==> config.mk <==
export PLATFORM = asap7
export DESIGN_NAME = ws2812_decoder
export DESIGN_NICKNAME = d
export VERILOG_FILES = /design/src/rtl/ws2812_pkg.sv /design/src/rtl/pulse_timer.sv /design/src/rtl/ws2812_decoder.sv
export SDC_FILE = /design/constraint.sdc
export NUM_CORES = 1
export LEC_CHECK = 0
export ABC_AREA = 1
export BUFFER_PORTS_ARGS = -buffer_cell BUFx3_ASAP7_75t_R
export CELL_PAD_IN_SITES_DETAIL_PLACEMENT = 1
export CELL_PAD_IN_SITES_GLOBAL_PLACEMENT = 1
export CORE_UTILIZATION = 44
export CORNER = BC
export DETAILED_ROUTE_END_ITERATION = 8
export GPL_TIMING_DRIVEN = 1
export PLACE_DENSITY = 0.78
export SLEW_MARGIN = 20
export SYNTH_ARGS = -nofsm -noshare
export SYNTH_HDL_FRONTEND = slang
export SYNTH_SLANG_ARGS = --single-unit
export TNS_END_PERCENT = 10
==> constraint.sdc <==
# times in ps, capacitances in fF
create_clock -name clk -period 240 [get_ports clk]
set_input_delay 12 -clock clk [delete_from_list [all_inputs] [get_ports clk]]
set_output_delay 12 -clock clk [all_outputs]
set_load 2 [all_outputs]
==> src/rtl/ws2812_pkg.sv <==
// Shared decoder types: receive FSM states, pixel word size and GRB byte-lane offsets.
package ws2812_pkg;

  typedef enum logic [1:0] {
    LOW,
    HIGH,
    DRAIN
  } ws_state_t;

  localparam int BITS_PER_PIXEL = 24;

  // Byte lanes inside the assembled word, first-received byte in the top lane
  localparam int G_OFS = 16;
  localparam int R_OFS = 8;
  localparam int B_OFS = 0;

endpackage

==> src/rtl/pulse_timer.sv <==
// Saturating run-length counter: clr starts a new run at 1, en extends it up to SAT.
// One-cycle update latency; no backpressure.
module pulse_timer #(
  parameter int W       = 4,
  parameter int SAT     = 13,
  parameter int RST_VAL = 0
) (
  input  logic         clk,
  input  logic         rst_n,
  input  logic         clr,
  input  logic         en,
  output logic [W-1:0] count
);

  // The cycle that restarts a run is itself the first cycle of that run
  always_ff @(posedge clk) begin
    if (!rst_n) begin
      count <= W'(RST_VAL);
    end else if (clr) begin
      count <= W'(1);
    end else if (en && (count != W'(SAT))) begin
      count <= count + 1'b1;
    end
  end

endmodule

==> src/rtl/ws2812_decoder.sv <==
// WS2812 line receiver: 2-flop sync, pulse-width bit decode, GRB assembly, latch detect; 3-cycle din-fall to pixel_valid, no backpressure.
// Optional WS2812_DEC_STATS_EN adds wrapping frame/error counters.
module ws2812_decoder
  import ws2812_pkg::*;
#(
  parameter int T_THRESH     = 6,
  parameter int MIN_HIGH     = 2,
  parameter int MAX_HIGH     = 12,
  parameter int LATCH_CYCLES = 600,
  parameter int NUM_PIXELS   = 64
) (
  input  logic        clk,
  input  logic        rst_n,
  input  logic        din,
  output logic [7:0]  green_data_out,
  output logic [7:0]  red_data_out,
  output logic [7:0]  blue_data_out,
  output logic [5:0]  pixel_out,
  output logic        pixel_valid,
  output logic        frame_done,
  output logic        bit_error
`ifdef WS2812_DEC_STATS_EN
  ,
  output logic [15:0] frame_count_out,
  output logic [15:0] error_count_out
`endif
);

  localparam int HW = $clog2(MAX_HIGH + 2);
  localparam int LW = $clog2(LATCH_CYCLES + 1);
  localparam int PW = $clog2(NUM_PIXELS + 1);

  logic          din_m;
  logic          din_s;
  ws_state_t     state;
  ws_state_t     state_nx;

  logic [HW-1:0] hi_cnt;
  logic [LW-1:0] lo_cnt;
  logic          hi_clr;
  logic          hi_en;
  logic          lo_clr;
  logic          lo_en;

  logic [23:0]   shreg;
  logic [23:0]   shreg_nx;
  logic [4:0]    bit_cnt;
  logic [4:0]    bit_cnt_nx;
  logic [PW-1:0] pix_idx;
  logic [PW-1:0] pix_idx_nx;

  logic          pv_nx;
  logic          fd_nx;
  logic          be_nx;

  // hi_cnt holds the number of din_s=1 cycles of the current pulse
  pulse_timer #(
    .W       (HW),
    .SAT     (MAX_HIGH + 1),
    .RST_VAL (0)
  ) u_hi_timer (
    .clk   (clk),
    .rst_n (rst_n),
    .clr   (hi_clr),
    .en    (hi_en),
    .count (hi_cnt)
  );

  // Reset parks the low timer at saturation so reset alone never latches
  pulse_timer #(
    .W       (LW),
    .SAT     (LATCH_CYCLES),
    .RST_VAL (LATCH_CYCLES)
  ) u_lo_timer (
    .clk   (clk),
    .rst_n (rst_n),
    .clr   (lo_clr),
    .en    (lo_en),
    .count (lo_cnt)
  );

  always_ff @(posedge clk) begin
    if (!rst_n) begin
      state <= LOW;
    end else begin
      state <= state_nx;
    end
  end

  always_comb begin
    state_nx   = state;
    hi_clr     = 1'b0;
    hi_en      = 1'b0;
    lo_clr     = 1'b0;
    lo_en      = 1'b0;
    shreg_nx   = shreg;
    bit_cnt_nx = bit_cnt;
    pix_idx_nx = pix_idx;
    pv_nx      = 1'b0;
    fd_nx      = 1'b0;
    be_nx      = 1'b0;

    unique case (state)
      LOW: begin
        if (din_s) begin
          state_nx = HIGH;
          hi_clr   = 1'b1;
        end else begin
          lo_en = 1'b1;
          if (lo_cnt == LW'(LATCH_CYCLES - 1)) begin
            fd_nx      = 1'b1;
            be_nx      = (bit_cnt != '0);
            bit_cnt_nx = '0;
            pix_idx_nx = '0;
          end
        end
      end

      HIGH: begin
        if (!din_s) begin
          state_nx = LOW;
          lo_clr   = 1'b1;
          if (hi_cnt < HW'(MIN_HIGH)) begin
            be_nx      = 1'b1;
            bit_cnt_nx = '0;
          end else begin
            shreg_nx = {shreg[22:0], (hi_cnt >= HW'(T_THRESH))};
            if (bit_cnt == 5'(BITS_PER_PIXEL - 1)) begin
              bit_cnt_nx = '0;
              // Words past the last pixel belong to the downstream chain
              if (pix_idx < PW'(NUM_PIXELS)) begin
                pv_nx      = 1'b1;
                pix_idx_nx = pix_idx + 1'b1;
              end
            end else begin
              bit_cnt_nx = bit_cnt + 1'b1;
            end
          end
        end else if (hi_cnt == HW'(MAX_HIGH)) begin
          state_nx   = DRAIN;
          be_nx      = 1'b1;
          bit_cnt_nx = '0;
        end else begin
          hi_en = 1'b1;
        end
      end

      DRAIN: begin
        if (!din_s) begin
          state_nx = LOW;
          lo_clr   = 1'b1;
        end
      end

      default: begin
        state_nx = LOW;
      end
    endcase
  end

  always_ff @(posedge clk) begin
    if (!rst_n) begin
      din_m          <= 1'b0;
      din_s          <= 1'b0;
      shreg          <= '0;
      bit_cnt        <= '0;
      pix_idx        <= '0;
      pixel_valid    <= 1'b0;
      frame_done     <= 1'b0;
      bit_error      <= 1'b0;
      green_data_out <= '0;
      red_data_out   <= '0;
      blue_data_out  <= '0;
      pixel_out      <= '0;
    end else begin
      din_m       <= din;
      din_s       <= din_m;
      shreg       <= shreg_nx;
      bit_cnt     <= bit_cnt_nx;
      pix_idx     <= pix_idx_nx;
      pixel_valid <= pv_nx;
      frame_done  <= fd_nx;
      bit_error   <= be_nx;
      if (pv_nx) begin
        green_data_out <= shreg_nx[G_OFS +: 8];
        red_data_out   <= shreg_nx[R_OFS +: 8];
        blue_data_out  <= shreg_nx[B_OFS +: 8];
        pixel_out      <= 6'(pix_idx);
      end
    end
  end

`ifdef WS2812_DEC_STATS_EN
  always_ff @(posedge clk) begin
    if (!rst_n) begin
      frame_count_out <= '0;
      error_count_out <= '0;
    end else begin
      if (fd_nx) frame_count_out <= frame_count_out + 1'b1;
      if (be_nx) error_count_out <= error_count_out + 1'b1;
    end
  end
`endif

endmodule

Word level (Yosys, flattened, before mapping)
Cells that the tools add are included.
{"block": "classes", "bitwise": 2, "addsub": 4, "n_reduce_logical": 14, "mux": 46, "eq_ne": 16, "order_cmp": 3}
{"op": "$mux 24", "n": 3}
{"op": "$mux 7", "n": 6}
{"op": "$mux 5", "n": 6}
{"op": "$mux 1", "n": 21}
{"op": "$mux 10", "n": 2}
{"op": "$ne 2x2->1 const B", "n": 8}
{"op": "$pmux 7 s2", "n": 1}
{"op": "$add 10x1->10 const B", "n": 1}
{"op": "$eq 10x10->1 const B", "n": 1}
{"op": "$ne 10x10->1 const B", "n": 1}
{"op": "$pmux 5 s2", "n": 1}
{"op": "$mux 2", "n": 4}
{"op": "$add 7x1->7 const B", "n": 1}
{"op": "$lt 7x7->1 const B", "n": 1}
{"op": "$reduce_and 7->1", "n": 1}
{"op": "$pmux 2 s3", "n": 1}
{"op": "$reduce_bool 2->1", "n": 3}
{"op": "$reduce_or 2->1", "n": 3}
{"op": "$add 5x1->5 const B", "n": 1}
{"op": "$eq 5x5->1 const B", "n": 1}
{"op": "$reduce_bool 5->1", "n": 1}
{"op": "$add 4x1->4 const B", "n": 1}
{"op": "$eq 4x4->1 const B", "n": 1}
{"op": "$ge 4x3->1 const B", "n": 1}
{"op": "other kinds (12)", "n": 14}
{"block": "totals", "output_inout_bits": 33, "reg_bits": 87, "in_bits": 3, "wordCells": 102}

Depth between registers and ports, before layout
Gate-level depths: netlist (run 1).
{"block": "logic_depth", "depth_word": 7, "mapped_depth": 10, "ltp_nobuf": 8}

Hierarchy
From an unflattened synthesis (run 1), not the netlist that was laid out.
{"block": "hier_totals", "cells_unflattened": 513, "area_unflattened_um2": 64.794}
{"mod": "ws2812_decoder", "area_per_inst_um2": 48.974, "n_inst": 1, "cells_per_inst": 386, "seq_area_each_um2": 20.995}
{"mod": "pulse_timer at u_lo_timer", "area_per_inst_um2": 11.854, "n_inst": 1, "cells_per_inst": 96, "seq_area_each_um2": 2.916}
{"mod": "pulse_timer at u_hi_timer", "area_per_inst_um2": 3.966, "n_inst": 1, "cells_per_inst": 31, "seq_area_each_um2": 1.166}

Least setup slack after synthesis (run 1)
OpenSTA, ideal clock, no wires.
{"block": "synth_timing", "path_type": "reg-to-reg", "start": "register state[0]", "end": "register blue_data_out[7]", "synth_period_minus_slack_ps": 192.2, "arrival_time_ps": 178.1, "setup_slack_ps": 47.8, "stages_incl_launch_ff": 10, "setup_time_ps": 14.1, "t_required_ps": 225.9, "n_path_buf": 2, "cell_sequence": "DFFHQNx1 > NOR2x2 > NAND2x2 > NOR2x2 > BUFx4f > BUFx6f > NAND2x1 > OA21x2 > NAND2x1 > AOI21x1"}
{"block": "synth_via", "elab_chain_cells": 2, "elab_cells_between_ends": 3, "cone_classes": "1 x eq/ne; 2 x mux"}
{"element": "from (decl)", "line": "ws2812_decoder.sv:35", "rtl": "ws_state_t state;"}
{"element": "from (signal assigned)", "line": "ws2812_decoder.sv:86", "rtl": "state <= state_nx;"}
{"element": "$eq 2x1->1 (*)", "line": "ws2812_decoder.sv:103", "rtl": "unique case (state)"}
{"element": "$mux 24 / $mux 1 (equally long branches)", "line": "ws2812_decoder.sv:103"}
{"element": "to (signal assigned)", "line": "ws2812_decoder.sv:187", "rtl": "blue_data_out <= shreg_nx[B_OFS +: 8];"}
{"element": "to (decl)", "line": "ws2812_decoder.sv:17", "rtl": "output logic [7:0] blue_data_out,"}
Every way passes the cells marked *; elsewhere a longest branch is shown, timed or not.
A chain may end at the register's enable or synchronous reset.

Final worst setup path (run 1)
{"block": "layout_timing", "start": "register state[1]", "end": "register red_data_out[6]"}
{"block": "layout_via", "elab_chain_cells": 2, "elab_cells_between_ends": 3, "cone_classes": "1 x eq/ne; 2 x mux"}
{"element": "$eq 2x1->1 (*)", "line": "ws2812_decoder.sv:103"}
{"element": "$mux 24 / $mux 1 (equally long branches)", "line": "ws2812_decoder.sv:103"}
{"element": "to (signal assigned)", "line": "ws2812_decoder.sv:186", "rtl": "red_data_out <= shreg_nx[R_OFS +: 8];"}
{"element": "to (decl)", "line": "ws2812_decoder.sv:16", "rtl": "output logic [7:0] red_data_out,"}
Marked as above.

==> results.md, run 1 <==
- Status: finished, final reports clean
- CTS root buffer: BUFx4
- GPL Wtd Cong: 0.541
- HPWL after detailed placement: 758 µm
- Core area: 142 µm²
- Max Cap Viol: 0
- Hold Path Stages: 5
- Max Slew Vio Count: 0
- Crit Path Category: flop to flop
- Drt drc: 0
- Post-Syn Instances: 507
- Synth warn: 1
- RSZ-0062 raised after global routing: false
- Leakage power: 46.6 nW
- Slack of the critical path: 8.71 ps
- Hold Path Class: input pin to flop
- Clk Latency, worst-skew pair: 48 ps
- First-pass GRT wire length: 1780 µm
- Max incr delay on CP: 46 ps
- Crit path required time: 277 ps
- F_max: 4320 MHz
- Setup TNS: 0 ps
- Clock Skews: 2.69 ps
- Commonest cells in the netlist: NAND2x1 (88), DFFHQNx1 (87), INVx1 (79)
- GRT overflow: 0
- Critical path peak fanout: 46
- Slowest CP cell: DFFHQNx1
- CP Data Arrival Time: 269 ps
- Die Ht: 14.0 µm
- Minimum clock period: 231 ps
- I/O Pins: 36
- Worst Hold End: din_m$_SDFF_PN0_
- Total Routing Usage GR: 7.02%
- Synth Flop Type: DFFHQNx1
- Cells after DPL: 619
- Port Buffers: 35
- Total wire length: 1040 µm
- Setup Slack @ Placement: 18.8 ps
- Post-synthesis sequential area ratio: 39.9%
- Via density: 6.05
- Hold path start: din
- Clock sink count: 87
- Clock Path Buffers: 2
- Synth top area cells: DFFHQNx1 (40%), NAND2x1 (12%), AOI21x1 (10%), INVx1 (5.4%), AND2x2 (5.4%)
- Worst hold margin: 8.78 ps
- Clock Power Share: 35.6%
- Fraction of layout cells with a size suffix above 1: 24.6%
- Synth area leader: DFFHQNx1
- Fin cells: 640
- Mapped Area: 63.5 µm²
- Vias: 3872
- DP Area: 68.2 µm²
- Element type at the critical path start: flop
- Critical R2R Capture: red_data_out[6]$_SDFFE_PN0P_
- CTS tree: built
- Die ar.: 196 µm²
- Area grow syn2layout: 11.4%
- Worst-path cell chain: INVx2 > NOR2x2 > NAND2x2 > NOR2x2 > BUFx6f > AND2x2 > AOI21x1 > NAND2x1 > AOI21x1
- Sw power: 0.305 mW
- Most common cell in the netlist: NAND2x1
- Avg Inst Size Synth: 0.125 µm²
- Initial Utilization: 44.6%
- Clock transition at the registers of the reported paths: 19 ps
- Switching share of power: 26.4%
- Reg-to-Reg Start: state[1]$_SDFFE_PN0P_
- P_int: 0.852 mW
- Seq pwr share: 50.5%
- Vias in the first global route: 4002
- Crit. End Element: flop
- N_diodes: 0
- Design area: 70.8 µm²
- Die W: 14.0 µm
- Final Net Count: 550
- PwrDens: 16400 mW/mm²
- Largest net degree at the start of global routing: 47
- Htree depth: 3
- Setup slack, reg-to-reg: 9 ps
- Register bit total from synthesis: 87
- Netlist cell types: 29
- Num CTS Buffers: 9
- Endpoints failing hold: 0
- FFs w/ async S/R, synth: 0%
- Logic gate share of total power: 13.9%
- Worst rel slew slack: 71.5%
- Post-DRT Antenna Nets: 0
- 1st-iter DRT viols: 39
- Reg2Reg Depth: 9
- Worst vdd ir: 5.25 mV
- Fin crit share: 96.4%
- Core Rows: 44
- Top cell type's share of synthesized area: 39.9%
- # setup viols final: 0
- Slew @ Worst Pin: 91.3 ps
- First-pass detailed-route iteration total: 3
- Post-synth net total: 510
- Post-CTS setup buffers: 0
- Drt wl/cell: 1.62 µm
## metal layers
layer	part of all wire [%]	up-vias	GRT usage (%)	routed length [µm]
M7	0	-	0	0
M6	0	0	0	0
M5	2.7	0	2.19	28
M4	4.7	31	2.46	49
M3	53	84	15.5	555
M2	39	2110	13.8	404
M1	-	1647	-	-
## worst max-delay path: cells and delay by family (launching register included)
kind / cells / cell delay (ps)
AO/OA/AOI/OAI: 2 / 21
buffers and inverters: 2 / 35
flip-flops: 1 / 46
AND/OR/NAND/NOR: 5 / 91
## cells in the final DEF (no fill, tap or decap), drive strengths merged
master,netlist,final
NAND3,18,18
OR3,2,2
XOR2,6,6
INV,82,82
OA21,12,12
OR2,3,3
NAND2,89,89
DFFHQN,87,87
NOR3,3,3
AOI21,55,55
OAI21,9,9
AO21,24,24
BUF,22,67
OR4,2,2
AND2,39,39
XNOR2,1,1
AOI211,3,3
AND3,9,9
AND4,1,1
OAI22,1,1
AOI22,1,1
NOR2,38,38
## logic make-up (layout without fill, tap and decap cells)
family | Yosys count | after routing | share of synthesized area, %
flops | 87 | 87 | 39.9
buf+inv | 104 | 149 | 8.99
compound gates | 105 | 105 | 18.3
simple gates | 204 | 204 | 31.0
xor+xnor | 7 | 7 | 1.77
## final cells by class
cell class | instances | area (µm²)
clock buffer | 16 | 2.16
multi-input combinational | 316 | 32.5
tap | 88 | 2.57
fill | 973 | 71.7
timing repair buffer | 51 | 4.56
sequential | 87 | 25.4
inverter | 82 | 3.65
## power groups by stage
stage	Sequential [mW]	Combinational, mW	Clock, mW
floorplan	0.604	0.151	0
global placement	0.605	0.158	0
detailed placement	0.606	0.161	0
CTS	0.585	0.163	0.421
global route	0.585	0.170	0.437
finish	0.584	0.160	0.412
## through the flow
step	utilization (%)	power, mW
final	49.7	1.16
after global routing	49.7	1.19
after CTS	49.7	1.17
after detailed placement	47.9	0.767
after global placement	47.9	0.763
after floorplan	-	0.755
## how the worst max path moves through the flow
stage,startpoint,end,slack (ps),cells after the start
6_report,state[1]$_SDFFE_PN0P_,red_data_out[6]$_SDFFE_PN0P_,9,9
5_1_grt,state[1]$_SDFFE_PN0P_,red_data_out[6]$_SDFFE_PN0P_,5,9
4_1_cts,state[0]$_SDFFE_PN0P_,blue_data_out[2]$_SDFFE_PN0P_,19,7
3_5_place_dp,state[0]$_SDFFE_PN0P_,blue_data_out[2]$_SDFFE_PN0P_,19,8
3_3_place_gp,state[0]$_SDFFE_PN0P_,blue_data_out[2]$_SDFFE_PN0P_,22,8
2_1_floorplan,state[0]$_SDFFE_PN0P_,blue_data_out[7]$_SDFFE_PN0P_,48,9
## state kept, by name, indices dropped and copies added (netlist names)
name / flops
bit_cnt: 5
bit_error: 1
blue_data_out: 8
din_m: 1
din_s: 1
frame_done: 1
green_data_out: 8
pix_idx: 7
pixel_out: 6
pixel_valid: 1
red_data_out: 8
shreg: 24
state: 2
u_hi_timer.count: 4
u_lo_timer.count: 10
## what timing repair did
action	4_1_cts	5_1_grt
gates resized for setup	0	0
setup endpoints to repair	0	0
hold endpoints to repair	10	0
hold buffers	5	0
(Power assumes the default switching activity.)
==> run 2, diff against run 1 <==
--- a/config.mk
+++ b/config.mk
@@ -13,9 +13,12 @@
 export CORNER = BC
 export DETAILED_ROUTE_END_ITERATION = 8
 export GPL_TIMING_DRIVEN = 1
+export HOLD_SLACK_MARGIN = 3.0
 export PLACE_DENSITY = 0.78
 export SLEW_MARGIN = 20
 export SYNTH_ARGS = -nofsm -noshare
 export SYNTH_HDL_FRONTEND = slang
+export SYNTH_HIERARCHICAL = 1
+export SYNTH_MINIMUM_KEEP_SIZE = 0
 export SYNTH_SLANG_ARGS = --single-unit
 export TNS_END_PERCENT = 10
==> results.md, run 2 <==
- Status: finished, final reports clean (unchanged)
- Avg Inst Size Synth: 0.126 µm² (was 0.125 µm²)
- Post-Syn Instances: 513 (was 507)
- Hold Path Class: input pin to flop (unchanged)
- Synth warn: 34 (was 1)
- 1st-iter DRT viols: 53 (was 39)
- Element type at the critical path start: flop (unchanged)
- Crit. End Element: flop (unchanged)
- Largest registers: shreg: 23 flops, u_lo_timer/count: 10 flops (was shreg: 24 flops, u_lo_timer.count: 10 flops)
- XOR/XNOR Fraction of Synth Area: 1.98% (was 1.77%)
- I/O Pins: 36 (unchanged)
- Logic gate share of total power: 26.3% (was 13.9%)
- Total Routing Usage GR: 7.22% (was 7.02%)
- Worst Hold End: din_m$_SDFF_PN0_ (unchanged)
- Core Rows: 44 (unchanged)
- Complex-gate fraction of the synthesized area: 22.5% (was 18.3%)
- Clock Power Share: 26.9% (was 35.6%)
- DP Area: 70.0 µm² (was 68.2 µm²)
- N_diodes: 0 (unchanged)
- CTS tree: built (unchanged)
- GPL Wtd Cong: 0.524 (was 0.541)
- Critical R2R Capture: green_data_out[1]$_SDFFE_PN0P_ (was red_data_out[6]$_SDFFE_PN0P_)
- First-pass detailed-route iteration total: 2 (was 3)
- CTS root buffer: BUFx4 (unchanged)
- Crit Path Category: flop to flop (unchanged)
- Core area: 144 µm² (was 142 µm²)
- Fin crit share: 92.2% (was 96.4%)
- Post-synthesis sequential area ratio: 38.7% (was 39.9%)
- Slowest CP cell: DFFHQNx1 (unchanged)
- Final Net Count: 562 (was 550)
- Synth top area cells: DFFHQNx1 (39%), AOI21x1 (10%), NAND2x1 (7.4%), AO21x1 (6.9%), NOR2x1 (6.5%) (was DFFHQNx1 (40%), NAND2x1 (12%), AOI21x1 (10%), INVx1 (5.4%), AND2x2 (5.4%))
- CP Data Arrival Time: 259 ps (was 269 ps)
- Slew @ Worst Pin: 75.1 ps (was 91.3 ps)
- Fill cell count: 989 (was 973)
- HPWL after detailed placement: 821 µm (was 758 µm)
- Port Buffers: 35 (unchanged)
- GRT overflow: 0 (unchanged)
- Post-Route Utilization: 50.3% (was 49.7%)
- Total wire length: 1070 µm (was 1040 µm)
- Critical path peak fanout: 23 (was 46)
- Clock Skews: 3.09 ps (was 2.69 ps)
- Max reg flops: 23 (was 24)
- Leakage power: 44.4 nW (was 46.6 nW)
- First-pass GRT wire length: 1860 µm (was 1780 µm)
- Largest family of logic cells by synthesized area: simple AND/OR/NAND/NOR gates (unchanged)
- Clock transition at the registers of the reported paths: 21 ps (was 19 ps)
- Endpoints failing hold: 0 (unchanged)
- Clock sink count: 86 (was 87)
- Die W: 14.1 µm (was 14.0 µm)
- Die Ht: 14.1 µm (was 14.0 µm)
- Post-CTS setup buffers: 0 (unchanged)
- Clk Latency, worst-skew pair: 49 ps (was 48 ps)
- Register bit total from synthesis: 86 (was 87)
- Vias: 3987 (was 3872)
- Crit path required time: 278 ps (was 277 ps)
- Setup slack, reg-to-reg: 19 ps (was 9 ps)
- Num CTS Buffers: 9 (unchanged)
- Largest net degree at the start of global routing: 48 (was 47)
- Wl on M2: 453 µm (was 404 µm)
- Top Layer Used: M5 (unchanged)
- FFs w/ async S/R, synth: 0% (unchanged)
- Clock Path Buffers: 2 (unchanged)
- M4 Wirelength: 49 µm (unchanged)
- Fraction of layout cells with a size suffix above 1: 22.5% (was 24.6%)
- Sw power: 0.455 mW (was 0.305 mW)
- Max incr delay on CP: 58 ps (was 46 ps)
- Adder-cell share of the synthesized area: 0% (unchanged)
- Minimum clock period: 221 ps (was 231 ps)
- Routed wl M3: 545 µm (was 555 µm)
- Vias in the first global route: 4103 (was 4002)
- Initial Utilization: 45.1% (was 44.6%)
- Total power: 1.29 mW (was 1.16 mW)
- Commonest cells in the netlist: DFFHQNx1 (86), INVx1 (86), AOI21x1 (58) (was NAND2x1 (88), DFFHQNx1 (87), INVx1 (79))
- Mapped Area: 64.8 µm² (was 63.5 µm²)
- Hold path start: din (unchanged)
- Max Slew Vio Count: 0 (unchanged)
- Reg2Reg Depth: 7 (was 9)
- Max Cap Viol: 0 (unchanged)
- Hold Path Stages: 5 (unchanged)
- Post-DRT Antenna Nets: 0 (unchanged)
- F_max: 4520 MHz (was 4320 MHz)
- # setup viols final: 0 (unchanged)
- Seq pwr share: 46.8% (was 50.5%)
- PwrDens: 17900 mW/mm² (was 16400 mW/mm²)
- Htree depth: 3 (unchanged)
- Worst vdd ir: 4.51 mV (was 5.25 mV)
- Worst rel slew slack: 76.5% (was 71.5%)
- Post-synthesis simple-gate area fraction: 27.6% (was 31.0%)
- Die ar.: 200 µm² (was 196 µm²)
- Design area: 72.3 µm² (was 70.8 µm²)
- CTS resizes: 0 (unchanged)
- Synth Flop Type: DFFHQNx1 (unchanged)
- Drt drc: 0 (unchanged)
- Via density: 6.12 (was 6.05)
- Area grow syn2layout: 11.7% (was 11.4%)
- Most flops, register: shreg (unchanged)
- Setup TNS: 0 ps (unchanged)
- P_int: 0.837 mW (was 0.852 mW)
- RSZ-0062 raised after global routing: false (unchanged)
- Commonest non-fill, non-tap cells in the layout: INVx1 (86), DFFHQNx1 (86), AOI21x1 (58), NAND2x1 (55), AO21x1 (51) (was NAND2x1 (88), DFFHQNx1 (87), INVx1 (78), AOI21x1 (55), BUFx3 (43))
- Synth area leader: DFFHQNx1 (unchanged)
- Drt wl/cell: 1.65 µm (was 1.62 µm)
- Worst-path cell chain: INVx4 > NOR3x1 > NOR2x2 > BUFx3 > AND2x2 > AO21x1 > AOI21x1 (was INVx2 > NOR2x2 > NAND2x2 > NOR2x2 > BUFx6f > AND2x2 > AOI21x1 > NAND2x1 > AOI21x1)
- Top cell type's share of synthesized area: 38.7% (was 39.9%)
- Post-synth net total: 516 (was 510)
- Switching share of power: 35.2% (was 26.4%)
- Reg-to-Reg Start: u_hi_timer/count[2]$_SDFFE_PP0P_ (was state[1]$_SDFFE_PN0P_)
- Netlist cell types: 30 (was 29)
run 2: layer usage:
layer	GRT usage (%)	vias to the layer above
M1	-	1699
M2	15.7	2184
M3	15.0	78
M4	2.21	26
M5	2.05	0
M6	0	0
M7	0	-
run 2: metrics by stage:
step | cells | hold WS (ps) | setup slack, ps
CTS | 652 | 5.46 | 21.1
detailed placement | 630 | 25.2 | 20.3
global route | 652 | 4.67 | 9.13
floorplan | 513 | 8.63 | 22.5
finish | 652 | 7.14 | 18.7
global placement | 630 | 25.2 | 22.2
run 2: how the worst max path moves through the flow:
| stage | startpoint | to | cells after the start |
|---|---|---|---|
| final | u_hi_timer/count[2]$_SDFFE_PP0P_ | green_data_out[1]$_SDFFE_PN0P_ | 7 |
| after global routing | u_hi_timer/count[2]$_SDFFE_PP0P_ | green_data_out[1]$_SDFFE_PN0P_ | 7 |
| after CTS | u_hi_timer/count[2]$_SDFFE_PP0P_ | green_data_out[1]$_SDFFE_PN0P_ | 7 |
| after detailed placement | u_hi_timer/count[2]$_SDFFE_PP0P_ | pix_idx[4]$_SDFFE_PN0P_ | 8 |
| after global placement | u_hi_timer/count[2]$_SDFFE_PP0P_ | pix_idx[1]$_SDFFE_PN0P_ | 8 |
| after floorplan | u_hi_timer/count[3]$_SDFFE_PP0P_ | blue_data_out[7]$_SDFFE_PN0P_ | 8 |
run 2: cell type report:
| type | count | area [µm²] | area share [%] |
|---|---|---|---|
| multi-input combinational | 314 | 33.7 | 46.6 |
| tap | 88 | 2.57 | 3.55 |
| timing repair buffer | 51 | 4.49 | 6.21 |
| clock inverter | 5 | 0.700 | 0.967 |
| inverter | 97 | 4.58 | 6.33 |
| sequential | 86 | 25.1 | 34.7 |
| clock buffer | 11 | 1.22 | 1.69 |
run 2: cells by family after synthesis:
group,count (synthesis)
AO/OA/AOI/OAI,136
buffers and inverters,113
AND/OR/NAND/NOR,170
XOR/XNOR,8
flip-flops,86
run 2: repair_timing:
action                                  in CTS  in global routing
hold endpoints to repair                    15                  0
hold buffers                                 6                  0
endpoints found under the setup margin       0                  0
run 2: critical path: cells and delay by family (launching register included):
family	cells	cell delay (ps)
and+or+nand+nor	3	73
AOI/OAI and AO/OA	2	30
DFF	1	58
buffers and inverters	2	41
run 2: power groups by stage:
stage | Sequential [mW] | Clock, mW | Combinational [mW]
2_1_floorplan | 0.619 | 0 | 0.325
3_3_place_gp | 0.627 | 0 | 0.335
3_5_place_dp | 0.627 | 0 | 0.340
4_1_cts | 0.605 | 0.353 | 0.343
5_1_grt | 0.606 | 0.369 | 0.360
6_report | 0.604 | 0.347 | 0.340
==> run 3, diff against run 2 <==
--- a/config.mk
+++ b/config.mk
@@ -15,6 +15,7 @@
 export GPL_TIMING_DRIVEN = 1
 export HOLD_SLACK_MARGIN = 3.0
 export PLACE_DENSITY = 0.78
+export RECOVER_POWER = 25
 export SLEW_MARGIN = 20
 export SYNTH_ARGS = -nofsm -noshare
 export SYNTH_HDL_FRONTEND = slang
==> results.md, run 3 (synthesized netlist as in run 2, its figures left out) <==
- Commonest non-fill, non-tap cells in the layout: INVx1 (86), DFFHQNx1 (86), AOI21x1 (58), NAND2x1 (55), AO21x1 (51) (unchanged)
- Critical path depth in cells: 7 (unchanged)
- Design area: 71.9 µm² (was 72.3 µm²)
- Endpoints failing hold: 0 (unchanged)
- CP Data Arrival Time: 258 ps (was 259 ps)
- CP top delay family: simple AND/OR/NAND/NOR gates (unchanged)
- N_diodes: 0 (unchanged)
- Wl on M2: 455 µm (was 453 µm)
- Worst rel slew slack: 76.5% (unchanged)
- Total Routing Usage GR: 7.22% (unchanged)
- Drt wl/cell: 1.65 µm (about the same)
- Max reg flops: 23 (unchanged)
- Max Cap Viol: 0 (unchanged)
- Die Ht: 14.1 µm (unchanged)
- Crit. End Element: flop (unchanged)
- Worst-path cell chain: INVx4 > NOR3x1 > NOR2x2 > BUFx3 > AND2x2 > AO21x1 > AOI21x1 (unchanged)
- RSZ-0062 raised after global routing: false (unchanged)
- Final Net Count: 562 (unchanged)
- Area grow syn2layout: 11.0% (was 11.7%)
- PwrDens: 18000 mW/mm² (was 17900 mW/mm²)
- CTS tree: built (unchanged)
- Largest net degree at the start of global routing: 48 (unchanged)
- Max Slew Vio Count: 0 (unchanged)
- Largest registers: shreg: 23 flops, u_lo_timer/count: 10 flops (unchanged)
- Status: finished, final reports clean (unchanged)
- Core Rows: 44 (unchanged)
- Most flops, register: shreg (unchanged)
- Worst vdd ir: 4.51 mV (about the same)
- Worst hold margin: 7.11 ps (was 7.14 ps)
- Clock Skews: 3.07 ps (was 3.09 ps)
- Hold Path Class: input pin to flop (unchanged)
- Initial Utilization: 45.1% (unchanged)
- Port Buffers: 35 (unchanged)
- Leakage power: 43.4 nW (was 44.4 nW)
- I/O Pins: 36 (unchanged)
- F_max: 4540 MHz (was 4520 MHz)
- Fill cell count: 994 (was 989)
- # setup viols final: 0 (unchanged)
- Slowest CP cell: DFFHQNx1 (unchanged)
- Hold Path Stages: 5 (unchanged)
- Die ar.: 200 µm² (unchanged)
- Register area: 25.1 µm² (unchanged)
- Clock sink count: 86 (unchanged)
- Max incr delay on CP: 58 ps (about the same)
- Die W: 14.1 µm (unchanged)
- Num CTS Buffers: 9 (unchanged)
- Slew @ Worst Pin: 75.1 ps (unchanged)
- DP Area: 70.0 µm² (unchanged)
- Critical path peak fanout: 23 (unchanged)
- Total power: 1.29 mW (about the same)
- Fin crit share: 91.8% (was 92.2%)
- Fraction of layout cells with a size suffix above 1: 22.5% (unchanged)
- Buf+Inv Stages, Crit Path: 2 (unchanged)
- Element type at the critical path start: flop (unchanged)
- Clock Path Buffers: 2 (unchanged)
- Crit Path Category: flop to flop (unchanged)
- Vias: 3988 (was 3987)
- Crit path required time: 278 ps (about the same)
- Drt drc: 0 (unchanged)
- CTS root buffer: BUFx4 (unchanged)
- Setup TNS: 0 ps (unchanged)
- Clk Latency, worst-skew pair: 49 ps (about the same)
- Post-CTS setup buffers: 0 (unchanged)
- First-pass GRT wire length: 1860 µm (unchanged)
- GRT overflow: 0 (unchanged)
- Minimum clock period: 220 ps (was 221 ps)
- Routed wl M3: 549 µm (was 545 µm)
- HPWL after detailed placement: 821 µm (unchanged)
- Htree depth: 3 (unchanged)
- First-pass detailed-route iteration total: 2 (unchanged)
- Clock transition at the registers of the reported paths: 21 ps (about the same)
- Total wire length: 1080 µm (was 1070 µm)
- Multi-input gate area: 33.7 µm² (unchanged)
- 1st-iter DRT viols: 55 (was 53)
- Via density: 6.12 (about the same)
- M4 Wirelength: 48 µm (was 49 µm)
- Vias in the first global route: 4103 (unchanged)
- Post-DRT Antenna Nets: 0 (unchanged)
- Core area: 144 µm² (unchanged)
- GPL Wtd Cong: 0.524 (unchanged)
- Top Layer Used: M5 (unchanged)
- Reg2Reg Depth: 7 (unchanged)
## run 3: changes by cell type in the layout (fill, tap and decap cells not counted)
cell	change
BUFx2	+29
BUFx3	-29
## run 3: worst paths after layout
check / from / to / slack (ps)
max: u_hi_timer/count[2]$_SDFFE_PP0P_ / green_data_out[1]$_SDFFE_PN0P_ / 20
min: din / din_m$_SDFF_PN0_ / 7
max reg2reg: u_hi_timer/count[2]$_SDFFE_PP0P_ / green_data_out[1]$_SDFFE_PN0P_ / 20
min reg2reg: din_m$_SDFF_PN0_ / din_s$_SDFF_PN0_ / 34
## run 3: power by group
group          internal (mW)  total (mW)  leakage (nW)  switching (mW)
clock                  0.140       0.347          1.34           0.208
combinational          0.125       0.340          28.0           0.215
sequential             0.572       0.604          14.1          0.0323
## run 3: routing by layer
layer | up-vias | global-route usage, %
M5 | 0 | 2.05
M7 | - | 0
M6 | 0 | 0
M1 | 1699 | -
M2 | 2185 | 15.7
M3 | 78 | 15.0
M4 | 26 | 2.21
## run 3: metrics by stage
step | cells | utilization (%) | worst slack, ps
floorplan | 513 | - | 22.5
global placement | 630 | 48.7 | 22.2
detailed placement | 630 | 48.7 | 20.3
CTS | 652 | 50.3 | 21.1
global route | 652 | 50.1 | 9.13
finish | 652 | 50.1 | 19.8
## run 3: final cells by class
class,instances,share of cell area [%]
clock buffers,11,1.70
clock inverters,5,0.973
inverters,97,6.37
multi-input cells,314,46.9
flip-flops and latches,86,34.9
well taps,88,3.57
repair buffers,51,5.66
## run 3: timing repair
action	in CTS	in global routing
hold buffers	6	0
resized for setup	0	0
hold endpoints to repair	15	0
## run 3: worst register-to-register path, delay by kind of cell, from the launching register on
family,cells,stage delay (ps)
flip-flops,1,58
AND/OR/NAND/NOR,3,80
AO/OA/AOI/OAI,2,30
buffers and inverters,2,43
